===== config.mk =====
export PLATFORM = ihp-sg13g2
export DESIGN_NAME = tipi_mailbox_sync
export DESIGN_NICKNAME = d
export VERILOG_FILES = /design/src/rtl/tipi_pkg.sv /design/src/rtl/tipi_edge_sync.sv /design/src/rtl/tipi_mailbox_sync.sv
export SDC_FILE = /design/constraint.sdc
export NUM_CORES = 1
export LEC_CHECK = 0
export ABC_AREA = 1
export BUFFER_PORTS_ARGS = -buffer_cell sg13g2_buf_4
export CAP_MARGIN = 25
export CORE_UTILIZATION = 59
export CTS_CLUSTER_DIAMETER = 200
export CTS_CLUSTER_SIZE = 4
export DETAILED_ROUTE_END_ITERATION = 8
export MAX_ROUTING_LAYER = Metal4
export PLACE_DENSITY_LB_ADDON = 0.3
export SLEW_MARGIN = 20
export SYNTH_ARGS = -nofsm -noshare
export SYNTH_HDL_FRONTEND = slang
export SYNTH_SLANG_ARGS = --single-unit

===== constraint.sdc =====
create_clock -name clk -period 4 [get_ports clk]
set_input_delay 0.8 -clock clk [delete_from_list [all_inputs] [get_ports clk]]
set_output_delay 0.8 -clock clk [all_outputs]
set_load 0.02 [all_outputs]

===== src/rtl/tipi_pkg.sv =====
// Shared constants and mailbox address helpers for the TIPI mailbox bridge.
package tipi_pkg;

  localparam logic [15:0] REG_TOP_DEFAULT = 16'h5FFF;
  localparam logic [6:0]  CRU_BIT_EN      = 7'h00;
  localparam logic [6:0]  CRU_BIT_PIRESET = 7'h01;

  // TI->RPi mailbox k: odd addresses descending from the top of the window.
  function automatic logic [15:0] tx_addr(input logic [15:0] top, input int k);
    return top - 16'(2 * k);
  endfunction

  // RPi->TI mailbox k sits directly below the block of TX mailboxes.
  function automatic logic [15:0] rx_addr(input logic [15:0] top, input int num_ch, input int k);
    return top - 16'(2 * num_ch) - 16'(2 * k);
  endfunction

endpackage


===== src/rtl/tipi_edge_sync.sv =====
// Synchroniser chain for an asynchronous strobe with a single-cycle edge pulse
// derived from the last two stages.
module tipi_edge_sync #(
  parameter int SYNC_STAGES = 2,
  parameter bit IDLE        = 1'b1,
  parameter bit RISE        = 1'b0
) (
  input  logic clk,
  input  logic rst,
  input  logic i_async,
  output logic o_pulse
);

  logic [SYNC_STAGES-1:0] r_chain;
  logic                   w_new;
  logic                   w_old;

  always_ff @(posedge clk or posedge rst) begin
    if (rst) begin
      r_chain <= {SYNC_STAGES{IDLE}};
    end else begin
      r_chain <= {r_chain[SYNC_STAGES-2:0], i_async};
    end
  end

  assign w_new = r_chain[SYNC_STAGES-2];
  assign w_old = r_chain[SYNC_STAGES-1];

  generate
    if (RISE) begin : g_rise
      assign o_pulse = w_new & ~w_old;
    end else begin : g_fall
      assign o_pulse = ~w_new & w_old;
    end
  endgenerate

endmodule


===== src/rtl/tipi_mailbox_sync.sv =====
// TI-99/4A expansion bus to Raspberry Pi serial link bridge: NUM_CH byte
// mailboxes per direction, CRU enable/reset bits, all strobes synchronised to clk.
module tipi_mailbox_sync
  import tipi_pkg::*;
#(
  parameter int          NUM_CH      = 2,
  parameter int          SYNC_STAGES = 2,
  parameter logic [15:0] REG_TOP     = REG_TOP_DEFAULT,
  localparam int         SEL_W       = $clog2(2 * NUM_CH)
) (
  input  logic              clk,
  input  logic              rst,
  input  logic [0:15]       ti_a,
  input  logic [0:7]        ti_data,
  input  logic              ti_memen,
  input  logic              ti_we,
  input  logic              ti_dbin,
  input  logic              ti_cruclk,
  input  logic [3:0]        cru_base,
  input  logic [SEL_W-1:0]  rpi_regsel,
  input  logic              rpi_sdata_in,
  input  logic              rpi_le,
  input  logic              rpi_shclk,
  output logic              rpi_sdata_out,
  output logic [0:7]        dsr_d,
  output logic              tipi_dbus_oe,
  output logic              rpi_reset,
  output logic              dev_en,
  output logic [NUM_CH-1:0] tx_new
);

  logic w_we_ev;
  logic w_cru_ev;
  logic w_sh_ev;

  tipi_edge_sync #(.SYNC_STAGES(SYNC_STAGES), .IDLE(1'b1), .RISE(1'b0)) u_we_sync (
    .clk(clk), .rst(rst), .i_async(ti_we), .o_pulse(w_we_ev)
  );

  tipi_edge_sync #(.SYNC_STAGES(SYNC_STAGES), .IDLE(1'b1), .RISE(1'b0)) u_cru_sync (
    .clk(clk), .rst(rst), .i_async(ti_cruclk), .o_pulse(w_cru_ev)
  );

  tipi_edge_sync #(.SYNC_STAGES(SYNC_STAGES), .IDLE(1'b1), .RISE(1'b1)) u_sh_sync (
    .clk(clk), .rst(rst), .i_async(rpi_shclk), .o_pulse(w_sh_ev)
  );

  logic              r_dev_en;
  logic              r_pireset;
  logic              r_sdata_out;
  logic [7:0]        r_dsr;
  logic [7:0]        r_tx_q  [NUM_CH];
  logic [7:0]        r_tx_sh [NUM_CH];
  logic [7:0]        r_rx_q  [NUM_CH];
  logic [7:0]        r_rx_sh [NUM_CH];
  logic              r_tx_new [NUM_CH];

  logic              w_wr_ok;
  logic              w_cru_hit;
  logic              w_rx_any;
  logic              w_sdo_next;
  logic [7:0]        w_rd_data;
  logic [NUM_CH-1:0] w_tx_hit;
  logic [NUM_CH-1:0] w_rx_hit;
  logic [NUM_CH-1:0] w_tx_wr;
  logic [NUM_CH-1:0] w_tx_sel;
  logic [NUM_CH-1:0] w_rx_sel;

  assign w_wr_ok = w_we_ev & ~ti_memen & r_dev_en;

  genvar gi;
  generate
    for (gi = 0; gi < NUM_CH; gi++) begin : g_ch
      localparam logic [SEL_W-1:0] RX_SEL = SEL_W'(gi);
      localparam logic [SEL_W-1:0] TX_SEL = SEL_W'(NUM_CH + gi);

      assign w_tx_hit[gi] = (ti_a == tx_addr(REG_TOP, gi));
      assign w_rx_hit[gi] = (ti_a == rx_addr(REG_TOP, NUM_CH, gi));
      assign w_tx_wr[gi]  = w_wr_ok & w_tx_hit[gi];
      assign w_tx_sel[gi] = w_sh_ev & (rpi_regsel == TX_SEL);
      assign w_rx_sel[gi] = w_sh_ev & (rpi_regsel == RX_SEL);
      assign tx_new[gi]   = r_tx_new[gi];

      // A TI write and a Pi load in the same cycle: load sees the old byte, set beats clear.
      always_ff @(posedge clk or posedge rst) begin
        if (rst) begin
          r_tx_q[gi]   <= 8'h00;
          r_tx_sh[gi]  <= 8'h00;
          r_rx_q[gi]   <= 8'h00;
          r_rx_sh[gi]  <= 8'h00;
          r_tx_new[gi] <= 1'b0;
        end else begin
          if (w_tx_wr[gi]) begin
            r_tx_q[gi] <= ti_data;
          end
          if (w_tx_wr[gi]) begin
            r_tx_new[gi] <= 1'b1;
          end else if (w_tx_sel[gi] && rpi_le) begin
            r_tx_new[gi] <= 1'b0;
          end
          if (w_tx_sel[gi]) begin
            r_tx_sh[gi] <= rpi_le ? r_tx_q[gi] : {r_tx_sh[gi][6:0], 1'b0};
          end
          if (w_rx_sel[gi]) begin
            if (rpi_le) begin
              r_rx_q[gi] <= r_rx_sh[gi];
            end else begin
              r_rx_sh[gi] <= {r_rx_sh[gi][6:0], rpi_sdata_in};
            end
          end
        end
      end
    end
  endgenerate

  // Non-mailbox addresses (including the ROM window) read as zero here.
  always_comb begin
    w_sdo_next = r_sdata_out;
    w_rd_data  = 8'h00;
    for (int k = 0; k < NUM_CH; k++) begin
      if (w_tx_sel[k] && !rpi_le) begin
        w_sdo_next = r_tx_sh[k][7];
      end
      if (w_rx_hit[k]) begin
        w_rd_data = r_rx_q[k];
      end
    end
  end

  assign w_rx_any  = |w_rx_hit;
  assign w_cru_hit = w_cru_ev & (ti_a[0:3] == 4'h1) & (ti_a[4:7] == cru_base);

  always_ff @(posedge clk or posedge rst) begin
    if (rst) begin
      r_dev_en    <= 1'b0;
      r_pireset   <= 1'b0;
      r_sdata_out <= 1'b0;
      r_dsr       <= 8'h00;
    end else begin
      r_sdata_out <= w_sdo_next;
      r_dsr       <= w_rd_data;
      if (w_cru_hit && (ti_a[8:14] == CRU_BIT_EN)) begin
        r_dev_en <= ti_a[15];
      end
      if (w_cru_hit && (ti_a[8:14] == CRU_BIT_PIRESET)) begin
        r_pireset <= ti_a[15];
      end
    end
  end

  assign rpi_sdata_out = r_sdata_out;
  assign dsr_d         = r_dsr;
  assign dev_en        = r_dev_en;
  assign rpi_reset     = ~r_pireset;
  assign tipi_dbus_oe  = ~(r_dev_en & ~ti_memen & ti_dbin & w_rx_any);

endmodule

# ---- After elaboration in Yosys (flattened, before gate mapping)
# Index checks and enable logic that the tools add are counted.
# Widths: inputs -> output; s select.
dict set report word_totals {
  ff_bits 83
  inputBits 39
  output_inout_bits 14
  elab_cells 77
}
dict set report op_classes {
  eq_ne 10
  muxes 10
  bitwise_logic 23
  reduce_logical 17
}
# cell count
set op_table {}
lappend op_table {{$eq 16x15->1 const B} 4}
lappend op_table {{$mux 8} 4}
lappend op_table {{$and 1x1->1} 16}
lappend op_table {{$reduce_and 2->1} 4}
lappend op_table {{$eq 7x1->1 const B} 1}
lappend op_table {{$logic_not 7->1} 1}
lappend op_table {{$not 1->1} 7}
lappend op_table {{$logic_and 1x1->1} 6}
lappend op_table {{$mux 1} 6}
lappend op_table {{$reduce_bool 2->1} 3}
lappend op_table {{$eq 2x2->1 const B} 2}
lappend op_table {{$eq 4x1->1 const B} 1}
lappend op_table {{$eq 4x4->1} 1}
lappend op_table {{$eq 2x1->1 const B} 1}
lappend op_table {{$logic_not 2->1} 1}
lappend op_table {{$reduce_or 2->1} 1}
lappend op_table {{$logic_not 1->1} 1}

# ---- Longest topological paths before layout
# Gate-level depths: netlist of the first run.
dict set report depth {
  ltp_word 6
  ltp_mapped 9
  ltp_nobuf 9
}

# ---- By module
# From an unflattened synthesis of the first run, not the netlist that was laid out.
dict set report unflattened {
  hier_cells 410
  hier_area_um2 6700.5
}
# mod n_inst cells_per_inst area_each_um2 seq_area_each_um2
set by_module_without_submodules {}
lappend by_module_without_submodules {tipi_mailbox_sync 1 392 6319.5 3772.1}
lappend by_module_without_submodules {tipi_edge_sync 3 6 127.0 98.0}

# ---- Worst setup path before layout of the first run
# No wires, ideal clock.
dict set report synth_timing {
  kind {input -> output}
  startpoint {input port ti_a[5] (netlist bit)}
  endpoint {output port tipi_dbus_oe}
  arrival_ns 1.421
  required_ns 3.200
  slack_ns 1.779
  stages 7
  path_buffers 0
  cell_sequence {inv_1 nor2_2 nand2b_2 nor3_2 nand2_1 nand2_1 nand2_1}
}
dict set report synth_via {
  elab_chain_len 4
  elab_cells_between_ends 5
  cone_classes {eq/ne: 2; bitwise: 2; reduce/logical: 1}
}
# element line_no
set synth_rtl {}
lappend synth_rtl {{start, declared} tipi_mailbox_sync.sv:13} ;# input logic [0:15] ti_a,
lappend synth_rtl {{$eq 16x15->1} tipi_mailbox_sync.sv:78} ;# assign w_rx_hit[gi] = (ti_a == rx_addr(REG_TOP, NUM_CH, gi));
lappend synth_rtl {{$reduce_or 2->1 (*)} tipi_mailbox_sync.sv:130} ;# assign w_rx_any = |w_rx_hit;
lappend synth_rtl {{$and 1x1->1 (*)} tipi_mailbox_sync.sv:155} ;# assign tipi_dbus_oe = ~(r_dev_en & ~ti_memen & ti_dbin & w_rx_any);
lappend synth_rtl {{$not 1->1 (*)} tipi_mailbox_sync.sv:155}
lappend synth_rtl {{end, declared} tipi_mailbox_sync.sv:26} ;# output logic tipi_dbus_oe,
# Every way passes the cells marked *; elsewhere a longest branch is shown, timed or not.

# ---- Worst setup path in the final report of the first run
dict set report layout_timing {
  startpoint {input port ti_a[4] (netlist bit)}
  endpoint {output port tipi_dbus_oe}
}
# The elaborated chain is that of the path after synthesis.

==> impl_metrics.env, run 1 <==
export IMPL_status="complete, but fails checks"
export IMPL_violations="fanout limit"
export IMPL_io_pins=53
export IMPL_slew_headroom_pct=88.3
export IMPL_crit_fanout=8
export IMPL_die_w_um=142
export IMPL_final_hold_violation_count=0
export IMPL_cts_sinks=83
export IMPL_dp_hpwl_mm=8.84
export IMPL_core_area_mm2=0.0108
export IMPL_root_buffer="buf_4"
export IMPL_post_route_period_util_pct=58.9
export IMPL_synthCells=408
export IMPL_route_vias_total=2942
export IMPL_rows=27
export IMPL_cp_arrival_ps=1550
export IMPL_post_route_util_pct=74.1
export IMPL_hold_buffers=0
export IMPL_metal3_length_mm=4.20
export IMPL_seqPwrFrac_pct=65.4
export IMPL_synth_simple_gate_area_share_pct=25.7
export IMPL_drive_gt1_share_pct=16.9
export IMPL_cts_tree="built"
export IMPL_path_buf_inv=2
export IMPL_final_antenna_net_count=0
export IMPL_synthesis_nets=447
export IMPL_drc_errors=0
export IMPL_taps=0
export IMPL_path_cells="buf_4 -> nand2_1 -> nand2b_2 -> nor3_2 -> nand2_1 -> nand2_1 -> nand2_1 -> buf_4"
export IMPL_wl_mm=11.4
export IMPL_drt_initial_drc_count=179
export IMPL_cpMaxStageDelayCell="nor3_2"
export IMPL_cts_setup_buffers=0
export IMPL_num_antenna_cells=0
export IMPL_cts_buffers=17
export IMPL_yosys_area_share_xor_xnor_pct=0.216
export IMPL_power_density_mw_per_mm2=227
export IMPL_syn_to_final_growth_pct=19.4
export IMPL_crit_path_end_kind="output pin"
export IMPL_syn_area_mm2=0.00672
export IMPL_switchingPower_w=0.000285
export IMPL_insertion_delay_ps=340
export IMPL_dieHeight_um=142
export IMPL_syn_avg_cell_area_um2=16.5
export IMPL_required_ps=3200
export IMPL_cts_buffer_depth=2
export IMPL_final_cells=510
export IMPL_wl_metal4_um=272
export IMPL_power_frac_comb_pct=5.5
export IMPL_synth_comb_area_leader="simple AND/OR/NAND/NOR gates"
export IMPL_setup_ws_ps=1650
export IMPL_yosysWarnings=1
export IMPL_worstSetupPathType="primary input to output pin"
export IMPL_grt_usage_pct=11.4
export IMPL_irDropWorstVdd_mv=2.73
export IMPL_rsz0062_at_grt="no"
export IMPL_finalSetupViolCount=0
export IMPL_die_area_mm2=0.0201
export IMPL_drt_first_pass_iters=4
export IMPL_fin_crit_ps=2350
export IMPL_p_leak_nw=227
export IMPL_p_total_w=0.00182
export IMPL_gp_congestion=0.580
export IMPL_io_buffers=52
export IMPL_fin_skew_ps=2.77
export IMPL_cp_start_kind="primary input"
export IMPL_clk_pin_slew_worst_paths_ps=30
export IMPL_via_per_inst=5.77
export IMPL_power_frac_clock_pct=29.0
export IMPL_nets=538
export IMPL_gr_total_overflow=0
export IMPL_clock_fmax_mhz=425
export IMPL_synth_compound_area_share_pct=6.67
export IMPL_slowest_delay_ps=210
export IMPL_fin_setup_tns_ps=0
export IMPL_ys_ff_latch=83
export IMPL_routedWlPerCell_um=22.4
export IMPL_grt_max_degree=17
export IMPL_p_int_w=0.00153
export IMPL_grt_pass1_wl_mm=18.3
export IMPL_dp_slack_ps=1640
export IMPL_cts_resized=0
export IMPL_maxCapViolCount=0
export IMPL_antenna_found_initial=0
export IMPL_cts_max_level=4
export IMPL_start_util_pct=62.0
export IMPL_swShare_pct=15.7
export IMPL_muxShareOfSynthArea_pct=0.811
export IMPL_ys_types=23
export IMPL_critical_path_top_delay_family="simple AND/OR/NAND/NOR gates"
export IMPL_crit_path_frequent_cell="nand2_1"
export IMPL_fillers=484
export IMPL_first_global_vias=2906
export IMPL_ys_seq_area_share_pct=60.6
export IMPL_drv_slew=0
export IMPL_tightest_slew_ps=295
export IMPL_placed_cells=480
export IMPL_hold_path_class="flop to flop"
export IMPL_drv_fanout=1
export IMPL_wl_metal2_mm=6.92
-- per-stage QoR --
| stage | hold WS [ps] | area, um^2 |
|---|---|---|
| 4_1_cts | 213 | 8020 |
| 3_3_place_gp | 202 | 7560 |
| 5_1_grt | 221 | 8020 |
| 2_1_floorplan | 193 | 6720 |
| 6_report | 209 | 8020 |
| 3_5_place_dp | 204 | 7560 |
-- flip-flops by register name (all words and copies together), names as in the netlist --
signal	cells
r_tx_sh	16
tx_new	2
rpi_sdata_out	1
r_rx_sh	16
dsr_d	8
r_rx_q	16
u_sh_sync.r_chain	2
r_pireset	1
r_tx_q	16
u_cru_sync.r_chain	2
dev_en	1
u_we_sync.r_chain	2
-- worst paths after layout --
| check | cells after the start | start | endpoint | slack (ps) |
|---|---|---|---|---|
| max in group asynchronous | 6 | rst | r_tx_sh[6]$_DFFE_PP0P_ | 2310 |
| setup / recovery | 8 | ti_a[4] | tipi_dbus_oe | 1650 |
| min in group asynchronous | 2 | rst | u_cru_sync.r_chain[1]$_DFF_PP1_ | 740 |
| setup reg to reg | 8 | dev_en$_DFFE_PP0P_ | r_tx_q[8]$_DFFE_PP0P_ | 2700 |
| hold reg to reg | 0 | u_cru_sync.r_chain[0]$_DFF_PP1_ | u_cru_sync.r_chain[1]$_DFF_PP1_ | 210 |
| hold / removal | 0 | u_cru_sync.r_chain[0]$_DFF_PP1_ | u_cru_sync.r_chain[1]$_DFF_PP1_ | 210 |
-- routing by layer --
layer	GRT usage (%)	share of wire, %
Metal5	-	0
Metal3	10.7	37
Metal4	0.0465	2.4
Metal2	23.6	61
-- layout by cell type, fill, tap and decap left out --
master / n
buf_4: 53
nand2_1: 125
a21o_1: 1
dfrbpq_1: 83
nand2_2: 7
nand4_1: 2
nor3_2: 2
nand2b_2: 1
nor2b_1: 1
nand3_1: 46
xor2_1: 1
a21oi_1: 7
nand2b_1: 2
nor2_1: 20
nor2b_2: 1
inv_1: 55
inv_2: 1
mux2_1: 3
o21ai_1: 41
buf_1: 35
and2_1: 2
buf_8: 16
nor2_2: 5
-- cells in the mapped netlist, drive strengths merged --
cell type | number | area share (%)
nor3 | 2 | 0.49
o21ai | 41 | 5.5
nand4 | 2 | 0.32
nand2b | 3 | 0.49
nand2 | 132 | 15
a21oi | 7 | 0.95
nand3 | 46 | 6.2
nor2 | 25 | 3.0
dfrbpq | 83 | 61
and2 | 2 | 0.27
a21o | 1 | 0.19
inv | 43 | 3.5
buf | 15 | 2.5
xor2 | 1 | 0.22
nor2b | 2 | 0.32
mux2 | 3 | 0.81
-- power groups by stage --
stage / combinational [W] / sequential [W] / clock (W)
finish: 0.000101 / 0.00119 / 0.000529
global route: 0.000112 / 0.00119 / 0.000576
CTS: 0.000102 / 0.00119 / 0.000538
detailed placement: 0.000100 / 0.00120 / 0
global placement: 0.0000965 / 0.00120 / 0
floorplan: 0.0000498 / 0.00120 / 0
-- final cells by class --
cell class | instances | area, um^2 | area share, %
Multi-Input combinational cell | 267 | 2240 | 28.0
Sequential cell | 83 | 4070 | 50.7
Clock inverter | 13 | 70.8 | 0.883
Timing Repair Buffer | 87 | 1010 | 12.6
Inverter | 43 | 236 | 2.94
Clock buffer | 17 | 392 | 4.89
-- cell families after synthesis --
family	after synthesis
and+or+nand+nor	214
DFF	83
AOI/OAI and AO/OA	49
buffers and inverters	58
xor gates and xnor gates	1
muxes	3
No activity file was read; power rests on OpenSTA's default activity.
==> run 2: changes to the inputs <==
CORE_UTILIZATION = 51   (was 59)
clock period = 1.9 ns   (was 4 ns; I/O delays follow)
==> run 2 against run 1 <==
Net effect:
- the run still ends with fanout limit unresolved
- critical path depth rose by 1
- core utilization fell by 9.8 points
- combinational power rose by 110%
- power rose by 110%
- non-clock buffer count rose by 4
- worst setup slack got worse by 1200 ps
- clock power rose by 110%
- global-route usage fell by 1.2 points
- wire length fell by 0.33%
- largest cell class unchanged
==> impl_metrics.env, run 2 (same netlist as run 1, synthesis figures left out) <==
export IMPL_post_route_util_pct=64.3
export IMPL_wl_mm=11.4
export IMPL_grt_max_degree=17
export IMPL_final_hold_violation_count=0
export IMPL_critical_path_top_delay_family="simple AND/OR/NAND/NOR gates"
export IMPL_path_buf_inv=2
export IMPL_crit_path_frequent_cell="nand2_1"
export IMPL_cp_start_kind="primary input"
export IMPL_start_util_pct=53.6
export IMPL_io_buffers=52
export IMPL_crit_path_end_kind="output pin"
export IMPL_antenna_found_initial=0
export IMPL_root_buffer="buf_4"
export IMPL_io_pins=53
export IMPL_power_frac_clock_pct=29.3
export IMPL_fin_setup_tns_ps=0
export IMPL_cts_max_level=4
export IMPL_path_cells="buf_4 -> nand2_2 -> nor2_2 -> nand2b_2 -> nor3_2 -> nand2_1 -> nand2_1 -> nand2_1 -> buf_4"
export IMPL_taps=0
export IMPL_holdWs_ps=156
export IMPL_post_route_period_util_pct=77.1
export IMPL_rows=29
export IMPL_drive_gt1_share_pct=16.9
export IMPL_register_area_mm2=0.00407
export IMPL_cts_buffer_depth=2
export IMPL_via_per_inst=5.57
export IMPL_grt_usage_pct=10.2
export IMPL_insertion_delay_ps=340
export IMPL_worstSetupPathType="primary input to output pin"
export IMPL_finalSetupViolCount=0
export IMPL_cts_buffers=17
export IMPL_final_antenna_net_count=0
export IMPL_switchingPower_w=0.000607
export IMPL_seqPwrFrac_pct=65.2
export IMPL_cts_setup_buffers=0
export IMPL_dp_hpwl_mm=8.88
export IMPL_routedWlPerCell_um=22.1
export IMPL_drc_errors=0
export IMPL_gp_congestion=0.585
export IMPL_required_ps=1520
export IMPL_multi_input_area_mm2=0.00224
export IMPL_dieHeight_um=150
export IMPL_maxCapViolCount=0
export IMPL_syn_to_final_growth_pct=19.9
export IMPL_cp_arrival_ps=1080
export IMPL_p_int_w=0.00323
export IMPL_slew_headroom_pct=86.0
export IMPL_num_antenna_cells=0
export IMPL_final_common_cell="nand2_1"
export IMPL_tightest_slew_ps=350
export IMPL_irDropWorstVdd_mv=8.51
export IMPL_first_global_vias=3017
export IMPL_cts_resized=0
export IMPL_swShare_pct=15.8
export IMPL_drt_first_pass_iters=4
export IMPL_clk_pin_slew_worst_paths_ps=40
export IMPL_nets=542
export IMPL_hold_path_class="primary input to flop"
export IMPL_cts_tree="built"
export IMPL_drv_fanout=1
export IMPL_cts_sinks=83
export IMPL_route_vias_total=2865
export IMPL_fin_crit_ps=1460
export IMPL_grt_pass1_wl_mm=18.4
export IMPL_slowest_delay_ps=160
export IMPL_fin_skew_ps=2.86
export IMPL_layout_common_cells="125 x nand2_1, 83 x dfrbpq_1, 54 x inv_1, 53 x buf_4, 46 x nand3_1"
export IMPL_core_area_mm2=0.0125
export IMPL_violations="fanout limit"
export IMPL_cpMaxStageDelayCell="nor3_2"
export IMPL_crit_fanout=5
export IMPL_power_frac_comb_pct=5.5
export IMPL_gr_total_overflow=0
export IMPL_rsz0062_at_grt="no"
export IMPL_hold_buffers=0
export IMPL_power_density_mw_per_mm2=477
export IMPL_drv_slew=0
export IMPL_die_area_mm2=0.0224
export IMPL_status="complete, but fails checks"
export IMPL_fillers=624
export IMPL_clock_fmax_mhz=683
export IMPL_p_leak_nw=327
export IMPL_die_w_um=150
export IMPL_drt_initial_drc_count=197
run 2: worst paths after layout:
kind / slack [ps] / startpoint / end / cells past startpoint
worst max-delay path: 440 / ti_a[6] / tipi_dbus_oe / 9
worst min-delay path: 160 / ti_we / u_we_sync.r_chain[0]$_DFF_PP1_ / 2
worst max register to register: 660 / dev_en$_DFFE_PP0P_ / r_tx_q[14]$_DFFE_PP0P_ / 8
worst min register to register: 210 / u_cru_sync.r_chain[0]$_DFF_PP1_ / u_cru_sync.r_chain[1]$_DFF_PP1_ / 0
max in group asynchronous: 1130 / rst / r_tx_sh[9]$_DFFE_PP0P_ / 4
min in group asynchronous: 470 / rst / r_rx_q[3]$_DFFE_PP0P_ / 3
run 2: power groups by stage:
stage	registers [W]	clock network (W)	logic (W)
after detailed placement	0.00253	0	0.000211
after global routing	0.00251	0.00121	0.000236
after global placement	0.00253	0	0.000206
final	0.00250	0.00112	0.000210
after floorplan	0.00253	0	0.000105
after CTS	0.00251	0.00114	0.000213
run 2: cell type report:
class	instances	area share, %
clock buffer	17	4.87
clock inverter	13	0.879
inverter	43	2.95
multi-input combinational	267	27.9
sequential	83	50.5
timing repair buffer	91	12.9
run 2: per-layer routing:
| layer | GRT usage (%) | wire (um) | share of wire (%) | vias to the layer above |
|---|---|---|---|---|
| Metal2 | 19.8 | 6720 | 59 | 1275 |
| Metal1 | - | - | - | 1564 |
| Metal4 | 0 | 120 | 1.1 | 0 |
| Metal3 | 10.6 | 4520 | 40 | 26 |
| Metal5 | - | 0 | 0 | - |
run 2: stage by stage:
step                setup WS, ps  area (um^2)  std cells  total power, W
floorplan                    519         6720        408         0.00264
global placement             464         7590        484         0.00273
detailed placement           439         7590        484         0.00274
CTS                          442         8050        514         0.00386
global route                 329         8050        514         0.00395
finish                       436         8050        514         0.00384
